$ cat src/rtl/cpu_seq.sv
// rtl/cpu_seq.sv - instruction phase sequencer (fetch/decode/execute/writeback)
module cpu_seq #(
  parameter int FETCH_TMO = 8,
  parameter int CNT_W     = 16
) (
  input  logic             clk,
  input  logic             rst_n,
  input  logic             run,
  input  logic             step_req,
  output logic             fetch_req,
  input  logic             fetch_ack,
  input  logic             illegal_op,
  output logic             step1,
  output logic             step2,
  output logic             step3,
  output logic             step4,
  output logic             wb_en,
  output logic             pc_inc,
  output logic             halted,
  output logic             fault,
  output logic [CNT_W-1:0] retired
);

  // One-hot encoding keeps every output a single-bit decode of the state register.
  typedef enum logic [5:0] {
    IDLE   = 6'b000001,
    FETCH  = 6'b000010,
    DECODE = 6'b000100,
    EXEC   = 6'b001000,
    WB     = 6'b010000,
    FAULT  = 6'b100000
  } state_t;

  localparam logic [7:0]       TMO_LAST = 8'(FETCH_TMO - 1);
  localparam logic [CNT_W-1:0] CNT_ONE  = {{(CNT_W-1){1'b0}}, 1'b1};

  state_t     state;
  state_t     state_nxt;
  logic       one_shot;
  logic       one_shot_nxt;
  logic [7:0] wait_cnt;
  logic [7:0] wait_nxt;

  // State, mode flag, fetch wait counter and retired counter; reset wins over everything.
  always_ff @(posedge clk) begin
    if (!rst_n) begin
      state    <= IDLE;
      one_shot <= 1'b0;
      wait_cnt <= 8'd0;
      retired  <= '0;
    end else begin
      state    <= state_nxt;
      one_shot <= one_shot_nxt;
      wait_cnt <= wait_nxt;
      if (state == WB) begin
        retired <= retired + CNT_ONE;
      end
    end
  end

  // Next-state logic; run is only consulted in IDLE and at the end of WB.
  always_comb begin
    state_nxt    = state;
    one_shot_nxt = one_shot;
    wait_nxt     = wait_cnt;
    unique case (state)
      IDLE: begin
        if (run || step_req) begin
          state_nxt    = FETCH;
          one_shot_nxt = !run;
          wait_nxt     = 8'd0;
        end
      end
      FETCH: begin
        if (fetch_ack) begin
          state_nxt = DECODE;
          wait_nxt  = 8'd0;
        end else if (wait_cnt == TMO_LAST) begin
          state_nxt = FAULT;
        end else begin
          wait_nxt = wait_cnt + 8'd1;
        end
      end
      DECODE: begin
        state_nxt = illegal_op ? FAULT : EXEC;
      end
      EXEC: begin
        state_nxt = WB;
      end
      WB: begin
        if (run && !one_shot) begin
          state_nxt = FETCH;
          wait_nxt  = 8'd0;
        end else begin
          state_nxt = IDLE;
        end
      end
      FAULT: begin
        state_nxt = FAULT;
      end
      default: begin
        state_nxt = FAULT;
      end
    endcase
  end

  // Outputs are pure decodes of the registered state, so no input reaches an output.
  assign fetch_req = state[1];
  assign step1     = state[1];
  assign step2     = state[2];
  assign step3     = state[3];
  assign step4     = state[4];
  assign wb_en     = state[4];
  assign pc_inc    = state[4];
  assign halted    = state[0];
  assign fault     = state[5];

endmodule
$ cat config.mk
export PLATFORM = ihp-sg13g2
export DESIGN_NAME = cpu_seq
export DESIGN_NICKNAME = d
export VERILOG_FILES = /design/src/rtl/cpu_seq.sv
export SDC_FILE = /design/constraint.sdc
export NUM_CORES = 1
export LEC_CHECK = 0
export ABC_CLOCK_PERIOD_IN_PS = 2300
export BUFFER_PORTS_ARGS = -buffer_cell sg13g2_buf_2
export CORE_MARGIN = 35
export CORE_UTILIZATION = 43
export CTS_BUF_LIST = sg13g2_buf_4 sg13g2_buf_8
export DETAILED_ROUTE_END_ITERATION = 8
export GPL_TIMING_DRIVEN = 0
export PLACE_DENSITY = 0.76
export SETUP_SLACK_MARGIN = 0.2
export SYNTH_ARGS = -nofsm -noshare
export SYNTH_HDL_FRONTEND = slang
export SYNTH_SLANG_ARGS = --single-unit
$ cat constraint.sdc
create_clock -name clk -period 2.3 [get_ports clk]
set_input_delay 0.23 -clock clk [delete_from_list [all_inputs] [get_ports clk]]
set_output_delay 0.23 -clock clk [all_outputs]
set_load 0.02 [all_outputs]
Word-level counts from Yosys, hierarchy flattened
Index checks and enable logic that the tools add are counted.
{"block": "op_classes", "reduce_logical": 8, "muxes": 11, "add_sub_neg": 2, "eq_ne": 10}
{"op": "$mux W8", "count": 4}
{"op": "$pmux W6 S5", "count": 1}
{"op": "$mux W6", "count": 4}
{"op": "$pmux W8 S3", "count": 1}
{"op": "$add A16 B1 Y16 const B", "count": 1}
{"op": "$add A8 B1 Y8 const B", "count": 1}
{"op": "$eq A8 B3 Y1 const B", "count": 1}
{"op": "$eq A6 B1 Y1 const B", "count": 1}
{"op": "$eq A6 B2 Y1 const B", "count": 1}
{"op": "$eq A6 B3 Y1 const B", "count": 1}
{"op": "$eq A6 B4 Y1 const B", "count": 1}
{"op": "$eq A6 B5 Y1 const B", "count": 1}
{"op": "$ne A3 B3 Y1 const B", "count": 2}
{"op": "$reduce_and A2 Y1", "count": 2}
{"op": "$reduce_and A4 Y1", "count": 1}
{"op": "$reduce_bool A3 Y1", "count": 1}
{"op": "$logic_not A1 Y1", "count": 2}
{"op": "$mux W2", "count": 1}
{"op": "$ne A2 B1 Y1 const B", "count": 1}
{"op": "$ne A2 B2 Y1 const B", "count": 1}
{"op": "$logic_and A1 B1 Y1", "count": 1}
{"op": "$logic_or A1 B1 Y1", "count": 1}
{"block": "word_totals", "inputBits": 6, "word_cells": 35, "register_bits": 31, "out_inout_bits": 25}

Depth between registers and ports, before layout
Gate-level depths: netlist (run 1).
{"block": "logic_depth", "ltp_word": 4, "ltp_mapped": 6, "ltp_nobuf": 5}

Least setup slack after synthesis (run 1)
OpenSTA, ideal clock, no wires.
{"block": "synth_path", "path_type": "register to register", "startpoint": "register state[2]", "endpoint": "register retired[15]", "t_arrival_ps": 1179, "required_ps": 2178, "n_path_buf": 1, "setup_ps": 122, "setup_slack_ps": 999, "stages_incl_launch_ff": 7, "synth_period_minus_slack_ps": 1301, "path_cell_list": "dfrbpq_1 > or4_2 > nor4_2 > buf_8 > nand4_1 > xor2_1 > nor2_1"}
{"block": "synth_via", "elab_chain_len": 1}
{"element": "start: declaration", "line_no": "37", "text": "state_t state;"}
{"element": "start signal: assignment", "line_no": "52", "text": "state <= state_nxt;"}
{"element": "$eq A6 B5 Y1", "line_no": "55", "text": "if (state == WB) begin"}
{"element": "end signal: assignment", "line_no": "56", "text": "retired <= retired + CNT_ONE;"}
{"element": "end: declaration", "line_no": "21", "text": "output logic [CNT_W-1:0] retired"}
Every way passes these cells.
A chain may end at the register's enable or synchronous reset.

Worst setup path after layout (run 1)
Ends and elaborated chain as after synthesis.

==> results.md, run 1 <==
STA:
- Setup repair after global routing left no endpoint under its margin.
- The max-fanout violation count came to 0.
- The maximum frequency from static timing analysis is 618 MHz.
- The final max-slew violation count is 0.
- The clock arrives with 6.96 ps of skew.
- The setup TNS is 0 ps.
- The number of hold violations in the final report was 0.
- Measured against its own limit, the worst slew margin works out to 86.9%.
- At the pin with the least slew margin, the transition time is 328 ps.
- The worst path needs 1620 ps of the cycle, external delays included.
- Setup violations remaining at the end of the flow were counted as 0.
- Once routing completed, OpenROAD measured the worst setup slack at 682 ps.
- The worst path uses 70.4% of the clock period.

Floorplanning:
- The floorplan die width is 154 um.
- During tapcell insertion the tool placed 0 well taps.
- The initial utilization of the core area, before any placement, comes to 45.5%.
- The height of the die is 154 um.
- The number of primary I/O pins is 31.
- The row count is 21.
- The core region area is 0.00663 mm^2.
- The die covers 0.0236 mm^2.

Clock network:
- The tree built by TritonCTS fans out to 31 sinks.
- The tree is rooted in a buf_4.
- The number of clock buffers added by TritonCTS is 9.
- After clock tree synthesis, the flow added hold-fix buffers numbering 0.
- The count of instances resized after the clock tree is built is 0.
- TritonCTS built the clock tree.
- The later-pin clock latency in the skew report is 220 ps.
- The H-tree level count is 3.
- The clock transition at the register clock pins on the worst setup and hold paths after CTS is 40 ps.
- The clock passes through at most 2 buffers.
- The post-CTS setup buffer count is 0.

Routing:
- In the routed design, unresolved DRC markers number 0.
- Dividing the detail-routed via count by the number of cells gives 5.33.
- The length of routed Metal4 wiring is 99 um.
- The routed via count is 1,371.
- Wire segments on Metal3 add up to 2760 um in the final route.
- The count of routing violations after the opening detailed-route iteration is 61.
- The first detailed-routing pass ran for 4 iterations.
- After detailed routing, the total wire length is 5870 um.
- Once detail routing completed, the nets flagged for antenna violations numbered 0.
- The wire length the detailed router placed on Metal2 is 3010 um.
- Dividing the detail-routed wire length by the instance count gives 22.8 um.

Finish:
- Compared with the post-synthesis result, the final layout area differs by 21.4%.
- The repair_antennas step left the layout with diodes totalling 0.
- The number of filler instances in the final layout is 374.
- Of the cells placed in the final design, the portion with a size suffix greater than 1 is 17.1%.
- The net count of the finished layout is 264.
- The post-layout instance count excluding filler cells is 257.

Global route:
- The first global-routing pass estimated 9040 um of wire.
- Entering global routing, the biggest net connects 9 pins.
- The number of antenna violations at the first check in global routing is 0.
- The combined global-route utilization of all metal layers is 3.43%.
- Global routing finished with a remaining overflow of 0.
- The number of global-route vias before repair is 1,401.

Flow run:
- The number of max-cap violations is 0.

Placed design:
- The number of I/O port buffers is 29.
- The setup slack after placement is 679 ps.
- The wire-length estimate of the detail-placed layout is 4650 um.
- The cell count after placement is 247.
- The final weighted congestion in routability-driven placement is 0.504.

Yosys:
- The share of synthesized area occupied by flip-flops and latches is 50.4%.
- The count of yosys warnings during synthesis is 1.
- The synthesized design spends more area on one cell type than any other, namely dfrbpq_1.
- The instance count of the mapped netlist is 184.
- A synthesized cell averages 16.4 um^2.
- The number of distinct library cells after synthesis is 33.
- The flop and latch count out of synthesis is 31.
- By area the synthesized netlist is led by dfrbpq_1, xor2_1, nor2_1, nand2_1, o21ai_1.
- The synthesized area is 0.00302 mm^2.
- The share of synthesized area in the top cell type comes to 50.4%.

Critical path:
- The worst-path cell with the longest stage delay is or4_2.
- The worst setup path is launched from a flop.
- The biggest cell delay along the critical path is 300 ps.
- At the worst endpoint, the required time is 2400 ps.
- The worst setup path is of the flop to flop kind.
- Along the worst path, the maximum fanout reaches 8.
- The worst reg2reg path depth is 7.
- Walking the worst path, the cells encountered are or4_2 > nor4_2 > buf_8 > buf_1 > nand4_1 > xor2_1 > nor2_1.
- STA puts the critical path data arrival time at 1720 ps.
- The element type at the critical path end is a flop.

Hold path:
- The min-delay analysis places its worst path in the category input pin to flop.
- The worst hold path depth is 2.

Power and ir drop:
- The ratio of total power to cell area is 292 mW/mm^2.
- The largest vdd supply drop is 0.00366 V.
- For this design the static power due to leakage is 201 nW.

Run status:
- The run finished with clean final reports.
==> flip-flops by register name (all words and copies together), names as in the netlist <==
name and count:
one_shot 1, retired 16, state 6, wait_cnt 8
==> layer usage <==
layer	up-vias	part of all wire, %	track usage (%)
Metal5	-	0	0
Metal3	19	47	6.02
Metal2	585	51	7.89
Metal1	767	-	-
Metal4	0	1.7	0
==> worst paths after layout <==
path              slack, ps                       end                   from
setup / recovery        680  retired[15]$_SDFFE_PN0P_  state[2]$_SDFFE_PN0P_
hold / removal          140     state[3]$_SDFFE_PN0P_             illegal_op
hold reg to reg         300     one_shot$_SDFFE_PN0P_  one_shot$_SDFFE_PN0P_
setup reg to reg        680  retired[15]$_SDFFE_PN0P_  state[2]$_SDFFE_PN0P_
==> worst max-delay path, delay by kind of cell (launching register included) <==
family | cells | cell delay (ps)
simple gates | 4 | 810
buf+inv | 2 | 320
flops | 1 | 240
xor+xnor | 1 | 130
==> layout make-up <==
class	instances	area, um^2	share of cell area [%]
inverter	8	43.5	1.19
clock inverter	1	5.44	0.149
multi-input combinational	135	1360	37.2
buffer	9	83.5	2.28
tie	31	225	6.14
clock buffer	9	131	3.57
timing repair buffer	33	292	7.98
sequential	31	1520	41.5
==> logic make-up after synthesis <==
family          Yosys count  synth area share (%)
mux                       1                 0.602
compound gates           24                  8.00
flops                    31                  50.4
xor+xnor                 18                  8.66
buf+inv                  17                  4.21
simple gates             92                  27.9
other cells               1                 0.241
==> report_power, final <==
part           switching (mW)  internal (mW)
sequential            0.00555          0.736
combinational          0.0368         0.0197
clock                   0.128          0.144
==> synthesized netlist by cell type <==
library cell and instances:
inv_1 8, or4_1 1, a22oi_1 1, tiehi 1, or3_1 1, a21oi_1 7
nor2b_1 6, nand2b_1 4, nor4_2 1, buf_8 1, nor2_2 1, buf_1 7
nand4_1 5, mux2_1 1, and4_1 2, or2_1 3, nor3_1 5, dfrbpq_1 31
nor4_1 4, a221oi_1 2, nor3_2 1, buf_2 1, nand3b_1 1, xor2_1 12
nand2_1 17, nand3_1 9, and2_1 4, o21ai_1 11, xnor2_1 6, or4_2 1
nor2_1 23, and3_1 3, a21o_1 3
==> stage by stage <==
stage | hold slack [ps] | area [um^2] | utilization, % | power (mW)
after floorplan | 272 | 3230 | - | 0.786
final | 136 | 3660 | 55.2 | 1.07
after global routing | 111 | 3660 | 55.2 | 1.10
after CTS | 124 | 3660 | 55.2 | 1.08
after detailed placement | 298 | 3530 | 53.2 | 0.805
after global placement | 295 | 3500 | 52.7 | 0.803
==> cells in the final DEF (no fill, tap or decap), types with 9 or more instances in the layout <==
cell | Yosys | final
tiehi | 1 | 31
o21ai_1 | 11 | 11
buf_1 | 7 | 11
buf_4 | 0 | 9
nor2_1 | 23 | 23
xor2_1 | 12 | 12
buf_2 | 1 | 30
dfrbpq_1 | 31 | 31
nand2_1 | 17 | 17
nand3_1 | 9 | 9
inv_1 | 8 | 9
Power figures use the tool's default switching activity.
==> inputs of run 2 (changes only) <==
- ABC_CLOCK_PERIOD_IN_PS: 2300 -> 1500
- clock period: 2.3 -> 1.5 ns (I/O delays scaled with it)
==> results.md, run 2 (synthesis results as in run 1) <==
Run status:
- The flow ran to the end, and the final reports show no timing, DRC or antenna violations.

Placed design:
- At the end of routability-driven placement, the weighted congestion stood at 0.500.
- Detailed placement finished with a half-perimeter wire length of 4500 um.
- Prior to clock tree synthesis, the placed netlist has a worst setup slack of -77.6 ps.
- The post-placement cell area is 0.00353 mm^2.
- The number of I/O port buffers is 29.
- Counting tap cells, the placed design contains a total of 247 instances.

Floorplanning:
- The number of primary I/O pins is 31.
- The number of tapcells is 0.
- The die area is 0.0236 mm^2.
- The row count is 21.
- The core region area is 0.00663 mm^2.
- The effective utilization at floorplan is 45.5%.
- Measured along the x axis, the die boundary spans 154 um.
- The height of the die is 154 um.

Critical path:
- The number of cells on the worst reg-to-reg path is 7.
- The element type at the critical path end is a flop.
- The worst setup path category is flop to flop.
- The setup slack of the most critical reg-to-reg path is 220 ps.
- Of all nets on the critical path, the largest fanout is 7.
- The worst register-to-register path begins at state[2]$_SDFFE_PN0P_.
- At the worst endpoint, the required time is 1560 ps.
- The critical path startpoint category is a flop.
- The capture point of the worst reg-to-reg path is wait_cnt[5]$_SDFFE_PN0P_.
- The worst endpoint data arrival time is 1340 ps.

Hold path:
- The worst-case hold path end point is state[3]$_SDFFE_PN0P_.
- The min-delay analysis places its worst path in the category input pin to flop.
- Along the worst hold path, the cell count comes to 2.
- In this run the most critical hold path is launched from illegal_op.

STA:
- For the pin with the worst max-slew slack, the measured transition is 236 ps.
- Based on the critical path, the design can be clocked at up to 781 MHz.
- The final-report setup violation count is 0.
- In the finished design, the share of the clock period the worst path needs comes to 85.3%.
- The final max-slew violation count is 0.
- The number of hold violations in the final report is 0.
- Setup repair after global routing could not meet its margin everywhere.
- The worst slack on hold paths is 59.6 ps.
- The time the worst path needs with I/O delays and setup is 1280 ps.
- In this run the tightest slew margin relative to its limit is 90.6%.
- The max-fanout violation count is 0.
- The post-layout worst setup margin is 220 ps.
- Between clock sinks in the finished design, the worst skew comes to 6.33 ps.

Power and ir drop:
- The ratio of total power to cell area is 427 mW/mm^2.
- The static leakage is 192 nW.
- The largest vdd supply drop is 0.00203 V.

Routing:
- In the routed design, unresolved DRC markers number 0.
- The routed layout has 1,411 vias.
- In the routed layout, each cell is associated on average with a via count of 5.15.
- The post-detailed-route wirelength per cell is 21.6 um.
- The count of routing violations after the opening detailed-route iteration is 62.
- The pre-antenna-repair detailed-routing pass consisted of 4 iterations.
- The sum of routed wire length over all layers is 5930 um.
- The post-detailed-route count of antenna-violating nets is 0.

Clock network:
- The CTS buffer count is 9.
- No sink is reached through more buffers than the 2 on the longest clock path.
- CTS placed an instance of buf_4 at the clock tree root.
- The later pin in the worst-skew pair is clocked with a latency of 210 ps.
- The H-tree level count is 3.
- The clock transition at the register clock pins on the worst setup and hold paths after CTS is 40 ps.
- The TritonCTS clock tree is built.
- Counting every sink on the clock net gives 31.

Global route:
- The combined global-route utilization of all metal layers is 3.34%.
- The number of global-route vias before repair is 1,406.
- The number of antenna violations at the first check in global routing was 0.
- Entering global routing, the biggest net connects 9 pins.
- The first-pass GRT wire length is 8890 um.
- Summed over all layers, the global routing overflow is 0.

Finish:
- More flip-flops sit in one register than any other, and that register is retired.
- The number of antenna diodes in the final layout is 0.
- The post-synthesis to final-layout area growth is 28.2%.
- The design area is 0.00387 mm^2.
- In the layout the commonest cells are buf_2, tiehi, dfrbpq_1, buf_1, nor2_1.
- The post-layout net count is 281.
- Fill cells in the final layout number 354.
- Excluding fillers, the count of instances in the completed layout stands at 274.
- Cells with a size suffix above 1 make up 19.3% of the layout.
- The largest registers in the layout are retired x16, wait_cnt x8, state x6.
- The number of flip-flops under the largest register name is 16.

Flow run:
- The number of max-cap violations is 0.
run 2: worst max-delay path by stage:
| stage | start | cells past startpoint | end | slack [ps] |
|---|---|---|---|---|
| global placement | state[2]$_SDFFE_PN0P_ | 6 | retired[15]$_SDFFE_PN0P_ | 150 |
| finish | state[2]$_SDFFE_PN0P_ | 7 | wait_cnt[5]$_SDFFE_PN0P_ | 220 |
| CTS | state[0]$_SDFFE_PN1P_ | 7 | retired[15]$_SDFFE_PN0P_ | 200 |
| global route | state[2]$_SDFFE_PN0P_ | 6 | wait_cnt[5]$_SDFFE_PN0P_ | 160 |
| floorplan | state[2]$_SDFFE_PN0P_ | 6 | retired[15]$_SDFFE_PN0P_ | 240 |
| detailed placement | state[2]$_SDFFE_PN0P_ | 7 | retired[15]$_SDFFE_PN0P_ | -80 |
run 2: worst max-delay path, cell delays in order (launching register included):
cell and delay [ps]:
dfrbpq_2 190, buf_1 110, or3_1 190, or4_1 210, a22oi_1 130, nor3_2 80, buf_8 90, a221oi_1 130
run 2: per-stage QoR:
stage	setup TNS [ps]	util [%]	total power [mW]
5_1_grt	0	58.3	1.71
6_report	0	58.3	1.65
3_5_place_dp	-104	53.2	1.23
2_1_floorplan	0	-	1.21
3_3_place_gp	0	52.7	1.23
4_1_cts	0	56.6	1.65
run 2: where the power goes:
part	total (mW)	switching [mW]	internal (mW)
Clock	0.414	0.193	0.221
Sequential	1.14	0.00793	1.13
Combinational	0.101	0.0607	0.0398
Total	1.65	0.261	1.39
run 2: metal layers:
metal / wire (um) / track usage, %
Metal5: 0 / 0
Metal4: 19 / 0
Metal3: 2830 / 5.86
Metal2: 3080 / 7.65
run 2: cell type report:
| type | count | area, um^2 | area share, % |
|---|---|---|---|
| inverters | 8 | 43.5 | 1.13 |
| plain buffers | 9 | 83.5 | 2.16 |
| repair buffers | 50 | 472 | 12.2 |
| clock buffers | 9 | 131 | 3.38 |
| flip-flops and latches | 31 | 1530 | 39.5 |
| tie cells | 31 | 225 | 5.82 |
| clock inverters | 1 | 5.44 | 0.141 |
| multi-input cells | 135 | 1380 | 35.7 |
run 2: repair_timing:
action,in CTS,in global routing
setup endpoints to repair,10,11
hold buffers,0,0
setup buffers,9,8
endpoints found under the hold margin,0,0
pin swaps,8,7
resized for setup,7,4
gates cloned,0,0
==> inputs of run 3 (changes only) <==
- BUFFER_PORTS_ARGS: -buffer_cell sg13g2_buf_2 -> -buffer_cell sg13g2_buf_4
- CORE_MARGIN: 35 -> 20
==> results.md, run 3 (synthesis results as in run 1) <==
Global route:
- Global routing consumed, over all layers together, 5.22% of the routing resources.
- The overall overflow remaining after global route is 0.
- The number of antenna violations at the first check in global routing is 0.
- The first-pass GRT wire length is 8930 um.
- The maximum number of pins on one net before global-route repair is 9.
- The number of global-route vias before repair is 1,448.

Hold path:
- The startpoint identified for the worst hold timing path is illegal_op.
- Along the worst hold path, the cell count comes to 2.
- For hold timing, the worst endpoint is state[3]$_SDFFE_PN0P_.
- The type of the tightest min-delay check is input pin to flop.

Power and ir drop:
- The largest vdd supply drop is 0.00400 V.
- The internal power of the cells is 1.39 mW.
- The static leakage is 180 nW.
- The switching power share of the total is 15.8%.
- Power spread over the standard cell area amounts to 407 mW/mm^2.
- The clock network accounts for 24.9% of the total power.
- The switching power is 0.262 mW.
- The combinational fraction of design power is 6.3%.
- In this run, flip-flops and latches consume 68.7% of the power.

STA:
- The number of hold violations in the final report came to 0.
- Of the available clock period, the critical path in the final layout requires 85.7%.
- The final-report setup violation count is 0.
- The final max-slew violation count is 0.
- The worst clock skew on the final layout is 4.21 ps.
- The slew at the pin closest to its max-slew limit is 278 ps.
- The smallest clock period supported by the final layout is computed as 1290 ps.
- The max-fanout violation count is 0.
- The maximum frequency from static timing analysis is 778 MHz.
- Headroom to the max-slew limit came out at 88.9%.
- Setup repair after global routing could not meet its margin everywhere.

Finish:
- In the layout the commonest cells are buf_4, tiehi, dfrbpq_1, buf_1, nor2_1.
- The largest registers in the layout are retired x16, wait_cnt x8, state x6.
- The number of flip-flops under the largest register name is 16.
- The design area is 0.00407 mm^2.
- The repair_antennas step left the layout with diodes totalling 0.
- The top register by number of flip-flops is retired.
- The share of final-layout standard cells stronger than drive strength 1 is 21.5%.
- Measured on the finished design, the core utilization comes to 61.3%.
- The leading cell type in the layout, fill and taps excluded is buf_4.
- The area of combinational cells with multiple inputs is 0.00140 mm^2.
- Summing all flip-flop and latch instances after layout gives 0.00153 mm^2.
- The filler cells instantiated in the layout total 366.
- Compared with the post-synthesis result, the final layout area differs by 34.8%.
- The post-layout net count is 282.

Clock network:
- The CTS buffer count is 9.
- In this run the number of H-tree levels came out at 3.
- The CTS root buffer is buf_4.
- Clock-pin slew was measured on the worst setup and hold paths at 40 ps.
- TritonCTS built the clock tree.
- At the later pin of the worst-skew pair, clock insertion delay measures 220 ps.
- Counting along the longest clock path gives a buffer depth of 2.
- The number of clock sinks is 31.
- The post-cts hold buffer count is 0.

Routing:
- The first TritonRoute pass finished after 4 iterations.
- The ratio of routed vias to standard cells is 5.38.
- The detail route stage leaves a number of antenna-violating nets equal to 0.
- The post-detailed-route wirelength per cell is 21.7 um.
- The routed design has 5960 um of wire.
- The wire length on Metal3 is 2510 um.
- Summing over every cut layer, the via total after detailed routing is 1,479.
- For this block, wires on Metal2 add up to 3290 um.
- After the first detailed-routing iteration, the DRC count stood at 67.
- The length of routed Metal4 wiring is 164 um.
- The residual DRC count is 0.

Placed design:
- The half-perimeter wire length after detailed placement is 4120 um.
- The number of I/O port buffers is 29.
- The congestion estimate from routability-driven global placement came to 0.511.
- The post-placement cell area is 0.00368 mm^2.

Floorplanning:
- From bottom edge to top edge, the die measures 124 um.
- The number of tapcells is 0.
- Row generation in the floorplan step produced 21 rows.
- The die covers 0.0153 mm^2.
- After floorplanning, the core was sized to cover 0.00663 mm^2.
- In this run the horizontal extent of the chip is 124 um.
- The effective utilization at floorplan is 45.5%.
- In this run the count of I/O pins placed on the die edge is 31.

Critical path:
- The worst register-to-register path has a depth of 7.
- The worst register-to-register path begins at state[2]$_SDFFE_PN0P_.
- The cell class contributing the biggest share of worst-path delay is simple AND/OR/NAND/NOR gates.
- The worst setup path category is flop to flop.
- The data required time of the critical path is 1580 ps.
- The worst endpoint data arrival time is 1360 ps.
- The worst-path cell with the longest stage delay is or4_1.
- The worst-path maximum fanout is 7.
- The critical path startpoint category is a flop.
- The setup slack of the most critical reg-to-reg path is 210 ps.
- The capture point of the worst reg-to-reg path is wait_cnt[5]$_SDFFE_PN0P_.
- The element type at the critical path end is a flop.
- The biggest cell delay along the critical path is 230 ps.
- The count of buffer and inverter cells on the critical path is 2.
- The critical path goes through buf_1 > buf_8 > or3_1 > or4_1 > a22oi_1 > nor3_2 > a221oi_1.

Run status:
- The run finished with clean final reports.

Flow run:
- The number of max-cap violations is 0.
[run 3: power groups by stage]
stage | logic (mW) | clock network [mW] | registers, mW
floorplan | 0.0540 | 0 | 1.15
global placement | 0.0882 | 0 | 1.15
detailed placement | 0.0902 | 0 | 1.15
CTS | 0.0953 | 0.430 | 1.14
global route | 0.116 | 0.468 | 1.14
finish | 0.105 | 0.413 | 1.14
[run 3: per-layer routing]
metal	track usage (%)	up-vias	share of wire, %
Metal3	7.95	30	42
Metal1	-	798	-
Metal2	13.6	651	55
Metal4	0	0	2.8
Metal5	0	-	0
[run 3: final cells by class]
cell class / count / area share (%)
Clock buffer: 9 / 3.21
Tie cell: 31 / 5.53
Inverter: 8 / 1.07
Sequential cell: 31 / 37.5
Buffer: 9 / 2.05
Clock inverter: 1 / 0.134
Timing Repair Buffer: 51 / 16.2
Multi-Input combinational cell: 135 / 34.3
[run 3: worst max-delay path by stage]
stage                           from                  endpoint  slack (ps)  cells past startpoint
3_5_place_dp   state[2]$_SDFFE_PN0P_  retired[15]$_SDFFE_PN0P_         -70                      7
5_1_grt        state[2]$_SDFFE_PN0P_  wait_cnt[5]$_SDFFE_PN0P_         140                      7
6_report       state[2]$_SDFFE_PN0P_  wait_cnt[5]$_SDFFE_PN0P_         210                      7
3_3_place_gp   state[0]$_SDFFE_PN1P_  retired[15]$_SDFFE_PN0P_         140                      6
2_1_floorplan  state[2]$_SDFFE_PN0P_  retired[15]$_SDFFE_PN0P_         240                      6
4_1_cts        state[2]$_SDFFE_PN0P_  retired[15]$_SDFFE_PN0P_         180                      7
[run 3: worst register-to-register path: stages (launching register included)]
cell,delay (ps)
dfrbpq_2,190
buf_1,100
buf_8,90
or3_1,150
or4_1,230
a22oi_1,130
nor3_2,130
a221oi_1,130
[run 3: stage by stage]
| stage | total power [mW] | worst slack, ps | std cells | TNS (ps) | hold WS [ps] |
|---|---|---|---|---|---|
| CTS | 1.66 | 180 | 267 | 0 | 57.4 |
| floorplan | 1.21 | 243 | 214 | 0 | 210 |
| detailed placement | 1.24 | -73.7 | 247 | -73.7 | 290 |
| global placement | 1.24 | 145 | 243 | 0 | 289 |
| finish | 1.66 | 214 | 275 | 0 | 64.2 |
| global route | 1.72 | 141 | 275 | 0 | 49.3 |
[run 3: what timing repair did]
action,CTS,global route
gates resized for setup,7,12
pin swaps,6,12
setup buffers,10,8
hold endpoints to repair,0,0
setup endpoints to repair,11,21
